[config.mk]
export PLATFORM = ihp-sg13g2
export DESIGN_NAME = frame_pack
export DESIGN_NICKNAME = d
export VERILOG_FILES = /design/src/rtl/frame_pack.sv
export SDC_FILE = /design/constraint.sdc
export NUM_CORES = 1
export LEC_CHECK = 0
export BUFFER_PORTS_ARGS = -buffer_cell sg13g2_buf_4
export CAP_MARGIN = 20
export CELL_PAD_IN_SITES_DETAIL_PLACEMENT = 0
export CELL_PAD_IN_SITES_GLOBAL_PLACEMENT = 2
export CORE_MARGIN = 24
export CORE_UTILIZATION = 41
export CTS_CLUSTER_DIAMETER = 60
export DETAILED_ROUTE_END_ITERATION = 6
export PLACE_DENSITY = 0.95
export SETUP_SLACK_MARGIN = 0.4
export SLEW_MARGIN = 10
export SYNTH_ARGS = -nofsm -noshare
export SYNTH_HDL_FRONTEND = slang
export SYNTH_SLANG_ARGS = --single-unit
[constraint.sdc]
create_clock -name clk -period 3.4 [get_ports clk]
set_input_delay 0.51 -clock clk [delete_from_list [all_inputs] [get_ports clk]]
set_output_delay 0.51 -clock clk [all_outputs]
set_load 0.02 [all_outputs]
[src/rtl/frame_pack.sv]
// frame_pack: collects a serial sample stream into an overlapping frame
// and hands each full frame to the consumer when it reports empty.
module frame_pack #(
    parameter int DW        = 16,
    parameter int FRAME_LEN = 20,
    parameter int HOP       = 10,
    parameter int CW        = $clog2(FRAME_LEN + 1)
) (
    input  logic                    clk,
    input  logic                    rst_n,
    input  logic                    flush,
    input  logic                    s_valid,
    input  logic [DW-1:0]           s_data,
    output logic                    s_ready,
    input  logic                    frame_empty,
    output logic                    frame_valid,
    output logic [FRAME_LEN*DW-1:0] frame_data,
    output logic [CW-1:0]           fill_level,
    output logic [15:0]             frame_cnt
);

    typedef enum logic {
        FILL,
        HOLD
    } state_t;

    localparam int KEEP = FRAME_LEN - HOP;

    state_t        state_q;
    logic [DW-1:0] buf_q [FRAME_LEN];
    logic [CW-1:0] fill_q;
    logic [15:0]   cnt_q;
    logic          valid_q;

    // Accept only while filling; a flush cycle never swallows a sample.
    assign s_ready = (state_q == FILL) && !flush;

    // Element 1 (oldest) sits in the lowest DW bits of the bus.
    for (genvar g = 0; g < FRAME_LEN; g++) begin : g_flat
        assign frame_data[g*DW +: DW] = buf_q[g];
    end

    assign frame_valid = valid_q;
    assign fill_level  = fill_q;
    assign frame_cnt   = cnt_q;

    // Fill/hold FSM: sample capture, frame hand-over and overlap shift.
    always_ff @(posedge clk or negedge rst_n) begin
        if (!rst_n) begin
            state_q <= FILL;
            fill_q  <= '0;
            cnt_q   <= '0;
            valid_q <= 1'b0;
            for (int k = 0; k < FRAME_LEN; k++) begin
                buf_q[k] <= '0;
            end
        end else if (flush) begin
            state_q <= FILL;
            fill_q  <= '0;
            cnt_q   <= '0;
            valid_q <= 1'b0;
            for (int k = 0; k < FRAME_LEN; k++) begin
                buf_q[k] <= '0;
            end
        end else begin
            unique case (state_q)
                FILL: begin
                    if (s_valid) begin
                        buf_q[fill_q] <= s_data;
                        fill_q        <= fill_q + CW'(1);
                        if (fill_q == CW'(FRAME_LEN - 1)) begin
                            state_q <= HOLD;
                            valid_q <= 1'b1;
                        end
                    end
                end
                HOLD: begin
                    if (frame_empty) begin
                        // Keep the newest samples as overlap, clear the rest.
                        for (int k = 0; k < KEEP; k++) begin
                            buf_q[k] <= buf_q[k+HOP];
                        end
                        for (int k = KEEP; k < FRAME_LEN; k++) begin
                            buf_q[k] <= '0;
                        end
                        fill_q  <= CW'(KEEP);
                        cnt_q   <= cnt_q + 16'd1;
                        valid_q <= 1'b0;
                        state_q <= FILL;
                    end
                end
            endcase
        end
    end

endmodule

== After elaboration in Yosys (flattened, before gate mapping) ==
Index checks and enable logic that the tools add are counted.
Word-level totals
  memories kept: 0
  input bits: 21
  logic and storage cells: 66
  bits in registers: 343
  bits in writable memories: 0
  memory bits (read-only): 0
  output and inout port bits: 343
  latch bits: 0
Operators by class
  div/mod/pow operators: 0
  equal/unequal tests: 4
  multiply operators: 0
  shifts and indexed selects: 0
  bitwise logic cells: 2
  reductions and logical operators: 8
  multiplexer cells: 24
  add/subtract/negate cells: 2
  $lt $le $gt $ge: 2
Operator list (count)
  2-to-1 mux 320 bit: 3
  one-hot mux 320 bit (2 select lines): 1
  bitwise mux 320 bit: 1
  demux 16 bit (select 5 bit): 1
  2-to-1 mux 16 bit: 4
  adder 16 x 1 -> 16 bit (second input constant): 1
  2-to-1 mux 5 bit: 3
  one-hot mux 5 bit (2 select lines): 1
  2-to-1 mux 1 bit: 8
  >= comparator 6 bit (second input constant): 1
  < comparator 6 x 1 -> 1 bit (second input constant): 1
  inequality test 3 bit (second input constant): 2
  inverter 5 -> 6 bit: 1
  adder 5 x 1 -> 5 bit (second input constant): 1
  equality test 5 bit (second input constant): 1
  one-hot mux 1 bit (2 select lines): 2
  AND reduction 2 bit: 2
  nonzero test 2 bit: 2
  inequality test 3 x 2 -> 1 bit (second input constant): 1
  AND reduction 3 bit: 1
  logical AND 1 bit: 2
  zero test 1 bit: 1
  inverter 1 bit: 1

== Logic depth before layout (Yosys ltp) ==
Gate-level depths: netlist of the first run.
  depth in word-level cells: 9
  depth in mapped cells: 10

== Least setup slack after synthesis of the first run ==
Ideal clock, no wire load.
  kind: input port to flip-flop
  from: input flush
  to: register buf_q (netlist bit frame_data[10])
  data arrival time: 1.310 ns
  path slack: 1.968 ns
  stages on the path: 10
  cell sequence: buf_16 a21o_1 buf_4 nor2_2 buf_8 buf_16 a21oi_2 buf_8 buf_16 mux2_1
Between the ends
  cells in the longest elaborated chain, start to end: 2
  elaborated cells on any way between the ends: 4
Ends and longest elaborated chain
  start: declaration: line 11  | input logic flush,
  inequality test 3 bit (no source line)
  AND reduction 2 bit (no source line)
  end signal: indexed assignment: line 69  | buf_q[fill_q] <= s_data;
  end signal: indexed assignment: line 81  | buf_q[k] <= buf_q[k+HOP];
  end: declaration: line 30  | logic [DW-1:0] buf_q [FRAME_LEN];
Several ways; a longest one is shown, not always the timed one.
A chain may end at the register's enable or synchronous reset.

== Worst setup path in the final report of the first run ==
  from: register fill_q[1] (netlist: fill_level[1])
  to: register buf_q (netlist bit frame_data[112])
Between the ends
  cells in the longest elaborated chain, start to end: 9
  elaborated cells on any way between the ends: 10
Ends and longest elaborated chain
  start: declaration: line 31  | logic [CW-1:0] fill_q;
  start signal: assignment: line 70  | fill_q <= fill_q + CW'(1);
  start signal: assignment: line 86  | fill_q <= CW'(KEEP);
  inverter 5 -> 6 bit (not written as such) (*): line 69
  >= comparator 6 bit (not written as such) or < comparator 6 x 1 -> 1 bit (tied branches): line 69
  logical AND 1 bit (not written as such): line 69
  2-to-1 mux 16 bit (not written as such): line 69
  demux 16 bit (select 5 bit) (*): line 69
  bitwise mux 320 bit (*): line 69
  2-to-1 mux 320 bit (*): line 68  | if (s_valid) begin
  one-hot mux 320 bit (2 select lines) (*): line 66  | unique case (state_q)
  2-to-1 mux 320 bit (*): line 57  | end else if (flush) begin
Every way passes the cells marked *; elsewhere a longest branch is shown, timed or not. The select of a mux whose other input is x is not followed.

==> metrics, run 1 <==
clock power share 0.382; pins over their fanout limit 0; Peak Freq 501.9 MHz; Synth top area share 0.5501; crit path capture frame_data[112]$_DFFE_PN0P_; CTS clock-pin slew for the worst setup and hold paths 0.03 ns; root buf cell buf_8; Leak 2.513 uW; # rows 71; clk buf depth 3; Hold Crit Class flop to flop; final slew viol count 0; CP Launch Point fill_level[1]$_DFFE_PN0P_; Switching Share 0.1637; antenna violations before repair 0; hold slack 0.3047 ns; Hold-fix buffers, CTS 0; max-cap violation count 0; worst relative slew slack 0.7814; CTS tree done; Post-Syn Instances 1597; crit path time final ~2 ns; reg-to-reg critical path startpoint fill_level[1]$_DFFE_PN0P_; Inserted Diodes 0; VDD IR max 4.064 mV; CP Data Arrival Time 2.21 ns; top cells by area, synth dfrbpq_1 55%, mux2_1 9.6%, o21ai_1 8.0%; Psw 1593 uW; Area after DPL around 0.035 mm2; Via Count about 14000; setup bufs post-CTS 0; final core utilization 0.5159; Final #Nets 2103; reg2reg setup slack between 1 and 1.5 ns; Top-Level Pins 364; Antenna Nets Post-Route 0; Mapped Avg Cell Area 19.13 um2; final cell count without fillers 2094; GRT overflow 0; XOR/XNOR Fraction of Synth Area 0.004277; Overall Global Routing Usage 0.1068; Layout area overhead 23.60%; vias per cell 6.679; largest net degree at the start of global routing 9; CTS Buf Count 57; die footprint 0.1030 mm2; drt first pass iters 5; Final setup violation count 0; commonest non-fill, non-tap cells in the layout 363 x buf_4, 343 x dfrbpq_1, 269 x o21ai_1, 230 x buf_1, 170 x nand2_1; Final Cell Area around 0.038 mm2; CP endpoint kind flop; Comb pwr share 0.050; Fin. Hold Viols 0; Tapcells 0; data required time of the worst path approximately 3.6 ns; # H-tree levels 3; Net Count, Synth 1618; skew final around 0.013 ns; multi-input logic area 0.01072 mm2; mux cell area share after synthesis 0.09623; status finished, final reports clean; Placed Instances around 2000; DRC Markers 0; register area 0.01680 mm2; DR WL/cell 41.26 um; power density over cell area 257.9 mW/mm2; mapped cell area 0.03054 mm2; Seq cells post-synth 343; Critical Setup Path Class flop to flop; fillcell total roughly 4000; largest area contributor in the netlist dfrbpq_1; first-pass GRT wire length ~120000 um; initial core utilization 0.4174; Top FF cell, synth dfrbpq_1; DRT Wirelength 86400 um; fin crit share 0.5860; RSZ-0062 raised after global routing false; port bufs roughly 360; CP Max Fanout 8; main combinational cell family by area after synthesis simple AND/OR/NAND/NOR gates; reg2reg end frame_data[112]$_DFFE_PN0P_; DP Wirelength 69030 um; compound-gate portion of the synthesized area 0.1186; nature of the critical path startpoint flop; DRT iter0 DRCs roughly 1000; vias in the first global route around 14000; post-synthesis simple-gate area fraction 0.1319; core region area 0.07317 mm2; Worst Tran Pin Value 0.5481 ns; die height 320.9 um; GP Congestion 0.5526; commonest non-fill, non-tap cell in the layout buf_4; fraction of layout cells with a size suffix above 1 0.2321; TritonCTS Sinks 343; setup_tns 0 ns; Pint between 8000 and 9000 uW; Distinct cells, synth 35; chip width 320.9 um; worst skew pair latency between 0.3 and 0.4 ns; Register-to-Register Path Depth 6; synthesis warning total 1; cts repair resizes 0; sequential share of power 0.568; sequential area share after synthesis 0.5501
[metal layers]
metal / global-route usage / vias up / share of wire / wire (um)
Metal1: - / 6744 / - / -
Metal2: 0.2564 / 6829 / 0.50 / 43430
Metal3: 0.1729 / 413 / 0.45 / 39230
Metal4: 0.006593 / 0 / 0.043 / 3740
Metal5: 0 / - / 0 / 0
[cells in the mapped netlist, types with 2 or more instances]
| library cell | instances |
|---|---|
| a21o_1 | 67 |
| a21oi_1 | 11 |
| a21oi_2 | 15 |
| and2_1 | 21 |
| and4_1 | 3 |
| buf_1 | 30 |
| buf_16 | 7 |
| buf_2 | 72 |
| buf_4 | 30 |
| buf_8 | 36 |
| dfrbpq_1 | 343 |
| inv_1 | 100 |
| mux2_1 | 162 |
| nand2_1 | 170 |
| nand2_2 | 20 |
| nand2b_1 | 3 |
| nand3_1 | 12 |
| nand3b_1 | 6 |
| nand4_1 | 104 |
| nor2_1 | 15 |
| nor2_2 | 5 |
| nor2b_1 | 3 |
| nor2b_2 | 4 |
| nor3_1 | 67 |
| o21ai_1 | 269 |
| or2_1 | 2 |
| or3_1 | 5 |
| xnor2_1 | 2 |
| xor2_1 | 7 |
[state kept, by name, summed over array words and instances (netlist names)]
| name | cells |
|---|---|
| frame_cnt | 16 |
| fill_level | 5 |
| state_q | 1 |
| frame_data | 320 |
| frame_valid | 1 |
[power by group through the flow]
stage                     registers [uW]  clock network (uW)  logic (uW)
after global routing                5530                3870         525
after floorplan                     5600                   0         305
final                               5530                3710         489
after detailed placement            5580                   0         488
after CTS                           5530                3720         489
after global placement              5580                   0         480
[how the worst min path moves through the flow]
| stage | start | endpoint | cells after the start |
|---|---|---|---|
| after floorplan | frame_valid$_DFFE_PN0P_ | frame_valid$_DFFE_PN0P_ | 2 |
| after global placement | frame_valid$_DFFE_PN0P_ | frame_valid$_DFFE_PN0P_ | 2 |
| after detailed placement | frame_data[267]$_DFFE_PN0P_ | frame_data[267]$_DFFE_PN0P_ | 2 |
| after CTS | flush | frame_cnt[2]$_DFFE_PN0P_ | 2 |
| after global routing | flush | frame_cnt[1]$_DFFE_PN0P_ | 2 |
| final | frame_valid$_DFFE_PN0P_ | frame_valid$_DFFE_PN0P_ | 2 |
[cell type report]
cell class / count / share of cell area
repair buffers: 601 / 0.1857
clock buffers: 64 / 0.06940
inverters: 100 / 0.01442
clock inverters: 7 / 0.001298
multi-input cells: 979 / 0.2841
flip-flops and latches: 343 / 0.4451
[critical path, cell delays in order (launching register included)]
cell and delay (ns):
dfrbpq_1 0.19, buf_1 0.19, and2_2 0.20, nand3b_1 0.44, a21oi_2 0.33, buf_1 0.29
mux2_1 0.22
[kinds of logic (layout without fill, tap and decap cells)]
logic type / count (synthesis) / after routing
AND/OR/NAND/NOR: 445 / 445
AO/OA/AOI/OAI: 363 / 363
flip-flops: 343 / 343
buffers and inverters: 275 / 772
multiplexers: 162 / 162
XOR/XNOR: 9 / 9
[per-stage QoR]
step                setup slack (ns)  power [uW]
CTS                            1.415        9739
floorplan                      1.968        5903
detailed placement             1.186        6065
global placement               1.191        6057
global route                   1.283        9923
finish                         1.408        9735
(Power assumes the default switching activity.)
==> run 2, diff against run 1 <==
- CORE_UTILIZATION: 41 -> 38
- PLACE_DENSITY: 0.95 -> 0.94
- clock period: 3.4 -> 2.05 ns (I/O delays scaled with it)
==> run 2 against run 1 <==
  * Sequential share of layout area decreased by 0.79 points
  * Register-to-register slack got worse by 0.93 ns
  * Clock skew is 0.0071 ns lower
  * Core utilization is 3.1 points lower
  * Critical endpoint is now frame_data[72]$_DFFE_PN0P_
==> metrics, run 2 (synthesis gave the netlist of run 1 again) <==
root buf cell buf_16; Peak Freq 634.4 MHz; Top-Level Pins 364; commonest non-fill, non-tap cells in the layout 377 x buf_4, 343 x dfrbpq_1, 269 x o21ai_1, 235 x buf_1, 169 x nand2_1; die footprint 0.1099 mm2; fraction of layout cells with a size suffix above 1 0.2463; drt first pass iters 4; Layout area overhead 25.82%; worst skew pair latency 0.28 ns; Fin. Hold Viols 0; Hold-fix buffers, CTS 0; die height 331.5 um; Critical Setup Path Class flop to flop; RSZ-0062 raised after global routing false; DRC Markers 0; GP Congestion 0.5415; Antenna Nets Post-Route 0; max reg flops 320; final slew viol count 0; port bufs 363; power density over cell area 425.5 mW/mm2; Overall Global Routing Usage 0.09947; CP endpoint kind flop; worst relative slew slack 0.8481; DRT iter0 DRCs between 900 and 1000; Inserted Diodes 0; Metal3 Wirelength 39950 um; final core utilization 0.4851; CTS tree done; Worst Tran Pin Value about 0.38 ns; CP Max Fanout 8; core region area 0.07922 mm2; status finished, final reports clean; Final #Nets 2144; antenna violations before repair 0; # rows 74; Final setup violation count 0; commonest non-fill, non-tap cell in the layout buf_4; # H-tree levels 3; clk buf depth 3; Hold Crit Class input pin to flop; GRT overflow 0; VDD IR max 9.351 mV; TritonCTS Sinks 343; fin crit share 0.7689; skew final 0.005884 ns; pins over their fanout limit 0; crit path time final 1.576 ns; data required time of the worst path 2.21 ns; vias in the first global route 14120; CTS clock-pin slew for the worst setup and hold paths approximately 0.02 ns; Metal2 WL 43370 um; DRT Wirelength 86480 um; DR WL/cell 40.48 um; CTS Buf Count 56; nature of the critical path startpoint flop; chip width roughly 330 um; Tapcells 0; fillcell total between 4000 and 5000; max-cap violation count 0; Via Count 13790; Leak 2.843 uW; largest net degree at the start of global routing 9; first-pass GRT wire length 122300 um; Metal4 Routed Length 3163 um; DP Wirelength 69890 um; initial core utilization 0.3856; CP Data Arrival Time 1.73 ns; vias per cell around 6.5; setup_tns 0 ns
[run 2: area by class of cell]
class                      instances  area, um2  share of cell area
multi-input combinational        979      10730              0.2792
timing repair buffer             643       7582              0.1973
clock buffer                      62       2703             0.07035
inverter                         100      544.3             0.01416
clock inverter                     9      65.32            0.001700
sequential                       343      16800              0.4373
[run 2: final timing paths]
| path | startpoint | to | slack, ns | cells after the start |
|---|---|---|---|---|
| hold / removal | flush | frame_cnt[0]$_DFFE_PN0P_ | 0.20 | 2 |
| setup / recovery | fill_level[4]$_DFFE_PN0P_ | frame_data[72]$_DFFE_PN0P_ | 0.47 | 7 |
| hold reg to reg | frame_data[306]$_DFFE_PN0P_ | frame_data[306]$_DFFE_PN0P_ | 0.31 | 2 |
| setup reg to reg | fill_level[4]$_DFFE_PN0P_ | frame_data[72]$_DFFE_PN0P_ | 0.47 | 7 |
| min in group asynchronous | rst_n | frame_data[57]$_DFFE_PN0P_ | 0.29 | 1 |
| max in group asynchronous | rst_n | frame_data[72]$_DFFE_PN0P_ | 1.10 | 4 |
[run 2: critical path, stage by stage (launching register included)]
cell and delay (ns):
dfrbpq_1 0.24, buf_1 0.16, nor2b_2 0.13, nand3b_1 0.17, buf_1 0.12, a21oi_2 0.18
buf_1 0.25, mux2_1 0.21
[run 2: power breakdown]
group,switching [uW],internal [uW]
clock,2080,4240
combinational,536,313
sequential,29.0,9150
[run 2: metrics by stage]
step	total power [uW]	worst slack (ns)	hold WS [ns]	area [um2]	cells
after global placement	10090	0.3395	0.2982	35610	2061
after detailed placement	10100	0.3078	0.3063	35610	2061
after CTS	16380	0.4435	0.1568	38380	2132
after floorplan	9789	0.8209	0.3357	30540	1597
after global routing	16680	0.3976	0.1551	38430	2136
final	16350	0.4737	0.1967	38430	2136
[run 2: per-layer routing]
layer	global-route usage	vias up	share of wire
Metal1	-	6834	-
Metal2	0.2369	6642	0.50
Metal3	0.1640	313	0.46
Metal4	0.004312	0	0.037
Metal5	0	-	0
[run 2: what timing repair did]
item	CTS	global route
setup buffers	0	4
gates resized for setup	0	5
setup endpoints to repair	0	60
endpoints found under the hold margin	0	0
==> run 3, diff against run 2 <==
- ABC_AREA: unset -> 1
- CORE_UTILIZATION: 38 -> 32
- PLACE_DENSITY: 0.94 -> 0.89
- clock period: 2.05 -> 1.4 ns (I/O delays scaled with it)
==> run 3 against run 2 <==
  * Fmax increased by 15%
  * Global-route usage increased by 0.37 points
  * Clock skew increased by 0.00075 ns
  * Final area increased by 12%
  * Via count increased by 4.4%
  * Setup slack got worse by 0.44 ns
  * Critical path type unchanged
==> metrics, run 3 <==
Inserted Diodes 0; Comb pwr share 0.144; Pint 22220 uW; Metal2 WL 45000 um; reg2reg setup slack 0.03 ns; CP Max Fanout 6; final setup margin 0.03471 ns; pre-CTS setup slack -0.2250 ns; max reg flops 320; sequential area share after synthesis 0.6334; hold slack 0.09642 ns; Distinct cells, synth 23; top cells by area, synth dfrbpq_1 63%, o21ai_1 12%, nand2_1 9.7%; port bufs roughly 360; nature of the critical path startpoint flop; skew final 0.006638 ns; Leak 2.891 uW; Metal3 Wirelength about 47000 um; Final Cell Area 0.04310 mm2; clk buf depth 3; power density over cell area approximately 640 mW/mm2; final core utilization 0.5287; reg-to-reg critical path startpoint state_q$_DFF_PN0_; Switching Share 0.1928; Psw 5306 uW; worst hold path startpoint frame_empty; Seq cells post-synth 343; Post-Syn Instances about 1500; largest net degree at the start of global routing 9; CTS clock-pin slew for the worst setup and hold paths approximately 0.03 ns; DP Wirelength 74080 um; DRT iter0 DRCs 930; root buf cell buf_16; status finished, final reports clean; Tapcells 0; TritonCTS Sinks 343; drt first pass iters 5; final slew viol count 0; Metal4 Routed Length 4152 um; VDD IR max 15.54 mV; Mapped Avg Cell Area 17.88 um2; Worst Tran Pin Value 0.2549 ns; fin crit share 0.9752; DRT Wirelength about 96000 um; CP endpoint kind flop; largest area contributor in the netlist dfrbpq_1; Final #Nets 2245; most common cell in the synthesized netlist nand2_1; worst skew pair latency about 0.28 ns; CTS Buf Count 57; antenna violations before repair 0; # rows 75; Worst Hold End state_q$_DFF_PN0_; Top FF cell, synth dfrbpq_1; commonest non-fill, non-tap cells in the layout 391 x buf_4, 344 x o21ai_1, 333 x dfrbpq_1, 213 x nand2_2, 168 x buf_1; Fin. Hold Viols 0; reg2reg end frame_data[175]$_DFFE_PN0P_; clock power share 0.346; Peak Freq 732.4 MHz; DR WL/cell between 40 and 50 um; vias in the first global route ~14000; CP Launch Point state_q$_DFF_PN0_; sequential share of power 0.510; mapped cell area 0.02654 mm2; Net Count, Synth 1505; Register-to-Register Path Depth 11; DRC Markers 0; commonest non-fill, non-tap cell in the layout buf_4; pins over their fanout limit 0; vias per cell 6.432; synthesis warning total 1; GRT overflow 0; worst relative slew slack 0.8983; # H-tree levels 3; RSZ-0062 raised after global routing true; initial core utilization 0.3255; Hold-fix buffers, CTS 0; Hold Crit Class input pin to flop; fillcell total 4228; die height 336.0 um; Final setup violation count 0; Layout area overhead 62.42%; Top-Level Pins 364; Critical Setup Path Class flop to flop; core region area about 0.08 mm2; max-cap violation count 0; Worst Hold Depth 2; Via Count 14390; crit path time final 1.365 ns; chip width roughly 340 um; Overall Global Routing Usage 0.1032; top post-synthesis cells by count 355 x nand2_1, 344 x o21ai_1, 343 x dfrbpq_1, 161 x a22oi_1, 93 x buf_1; Synth top area share 0.6334; Area after DPL approximately 0.034 mm2; CP Data Arrival Time about 1.5 ns; fraction of layout cells with a size suffix above 1 0.4578; die footprint 0.1129 mm2; CTS tree done; first-pass GRT wire length 126000 um; Antenna Nets Post-Route 0; setup_tns 0 ns; data required time of the worst path 1.53 ns; GP Congestion 0.5860
run 3: cell count changes in the layout (fill, tap and decap cells not counted), sizes merged, moves of 21 or more:
cell | before | now
a21oi | 26 | 5
mux2 | 162 | 0
nand4 | 104 | 2
a21o | 67 | 4
inv | 109 | 43
o21ai | 269 | 344
nor3 | 68 | 16
a22oi | 0 | 161
nand2 | 190 | 358
buf | 705 | 891
run 3: through the flow:
stage               power, uW  std cells
floorplan               15160       1484
global placement        16590       2043
detailed placement      16630       2043
CTS                     26120       2139
global route            28130       2237
finish                  27530       2237
run 3: critical path, stage by stage, from the launching register on:
cell	delay [ns]
dfrbpq_2	0.19
buf_8	0.08
nor2_2	0.09
inv_2	0.07
buf_8	0.11
buf_16	0.08
buf_8	0.07
nor2b_2	0.08
buf_8	0.10
nand2_2	0.10
buf_8	0.11
o21ai_1	0.13
run 3: logic make-up (layout without fill, tap and decap cells):
family                 Yosys count  in the layout  synth area share
AO/OA/AOI/OAI                  515            515            0.1876
AND/OR/NAND/NOR                445            445            0.1271
flip-flops                     343            343            0.6334
buffers and inverters          181            934           0.05191
run 3: worst max-delay path by stage:
stage                                        endpoint  slack, ns
final                     frame_data[175]$_DFFE_PN0P_       0.03
after global routing        frame_cnt[15]$_DFFE_PN0P_      -0.06
after CTS                   frame_cnt[15]$_DFFE_PN0P_       0.05
after detailed placement  frame_data[309]$_DFFE_PN0P_      -0.22
after global placement    frame_data[293]$_DFFE_PN0P_      -0.19
after floorplan             frame_cnt[15]$_DFFE_PN0P_       0.04
run 3: final cells by class:
class / instances / area [um2] / area share
timing repair buffer: 828 / 13880 / 0.3220
clock inverter: 9 / 63.50 / 0.001473
multi-input combinational: 960 / 9306 / 0.2159
inverter: 34 / 259.5 / 0.006020
sequential: 343 / 16820 / 0.3903
clock buffer: 63 / 2771 / 0.06428
run 3: power by group through the flow:
stage / combinational [uW] / sequential [uW] / clock (uW)
floorplan: 902 / 14300 / 0
global placement: 2480 / 14100 / 0
detailed placement: 2520 / 14100 / 0
CTS: 2620 / 14000 / 9490
global route: 4170 / 14100 / 9900
finish: 3960 / 14000 / 9530
run 3: what timing repair did:
action                                 CTS  global route
pin swaps                               22           149
setup endpoints to repair              339           339
setup buffers                           24            98
endpoints found under the hold margin    0             0
gates resized for setup                 88           633
cloned                                   0             0
run 3: routing by layer:
metal | vias to the layer above | share of wire | GRT usage
Metal5 | - | 0.00053 | 0
Metal4 | 5 | 0.043 | 0.004983
Metal3 | 492 | 0.49 | 0.1860
Metal2 | 6974 | 0.47 | 0.2251
Metal1 | 6918 | - | -
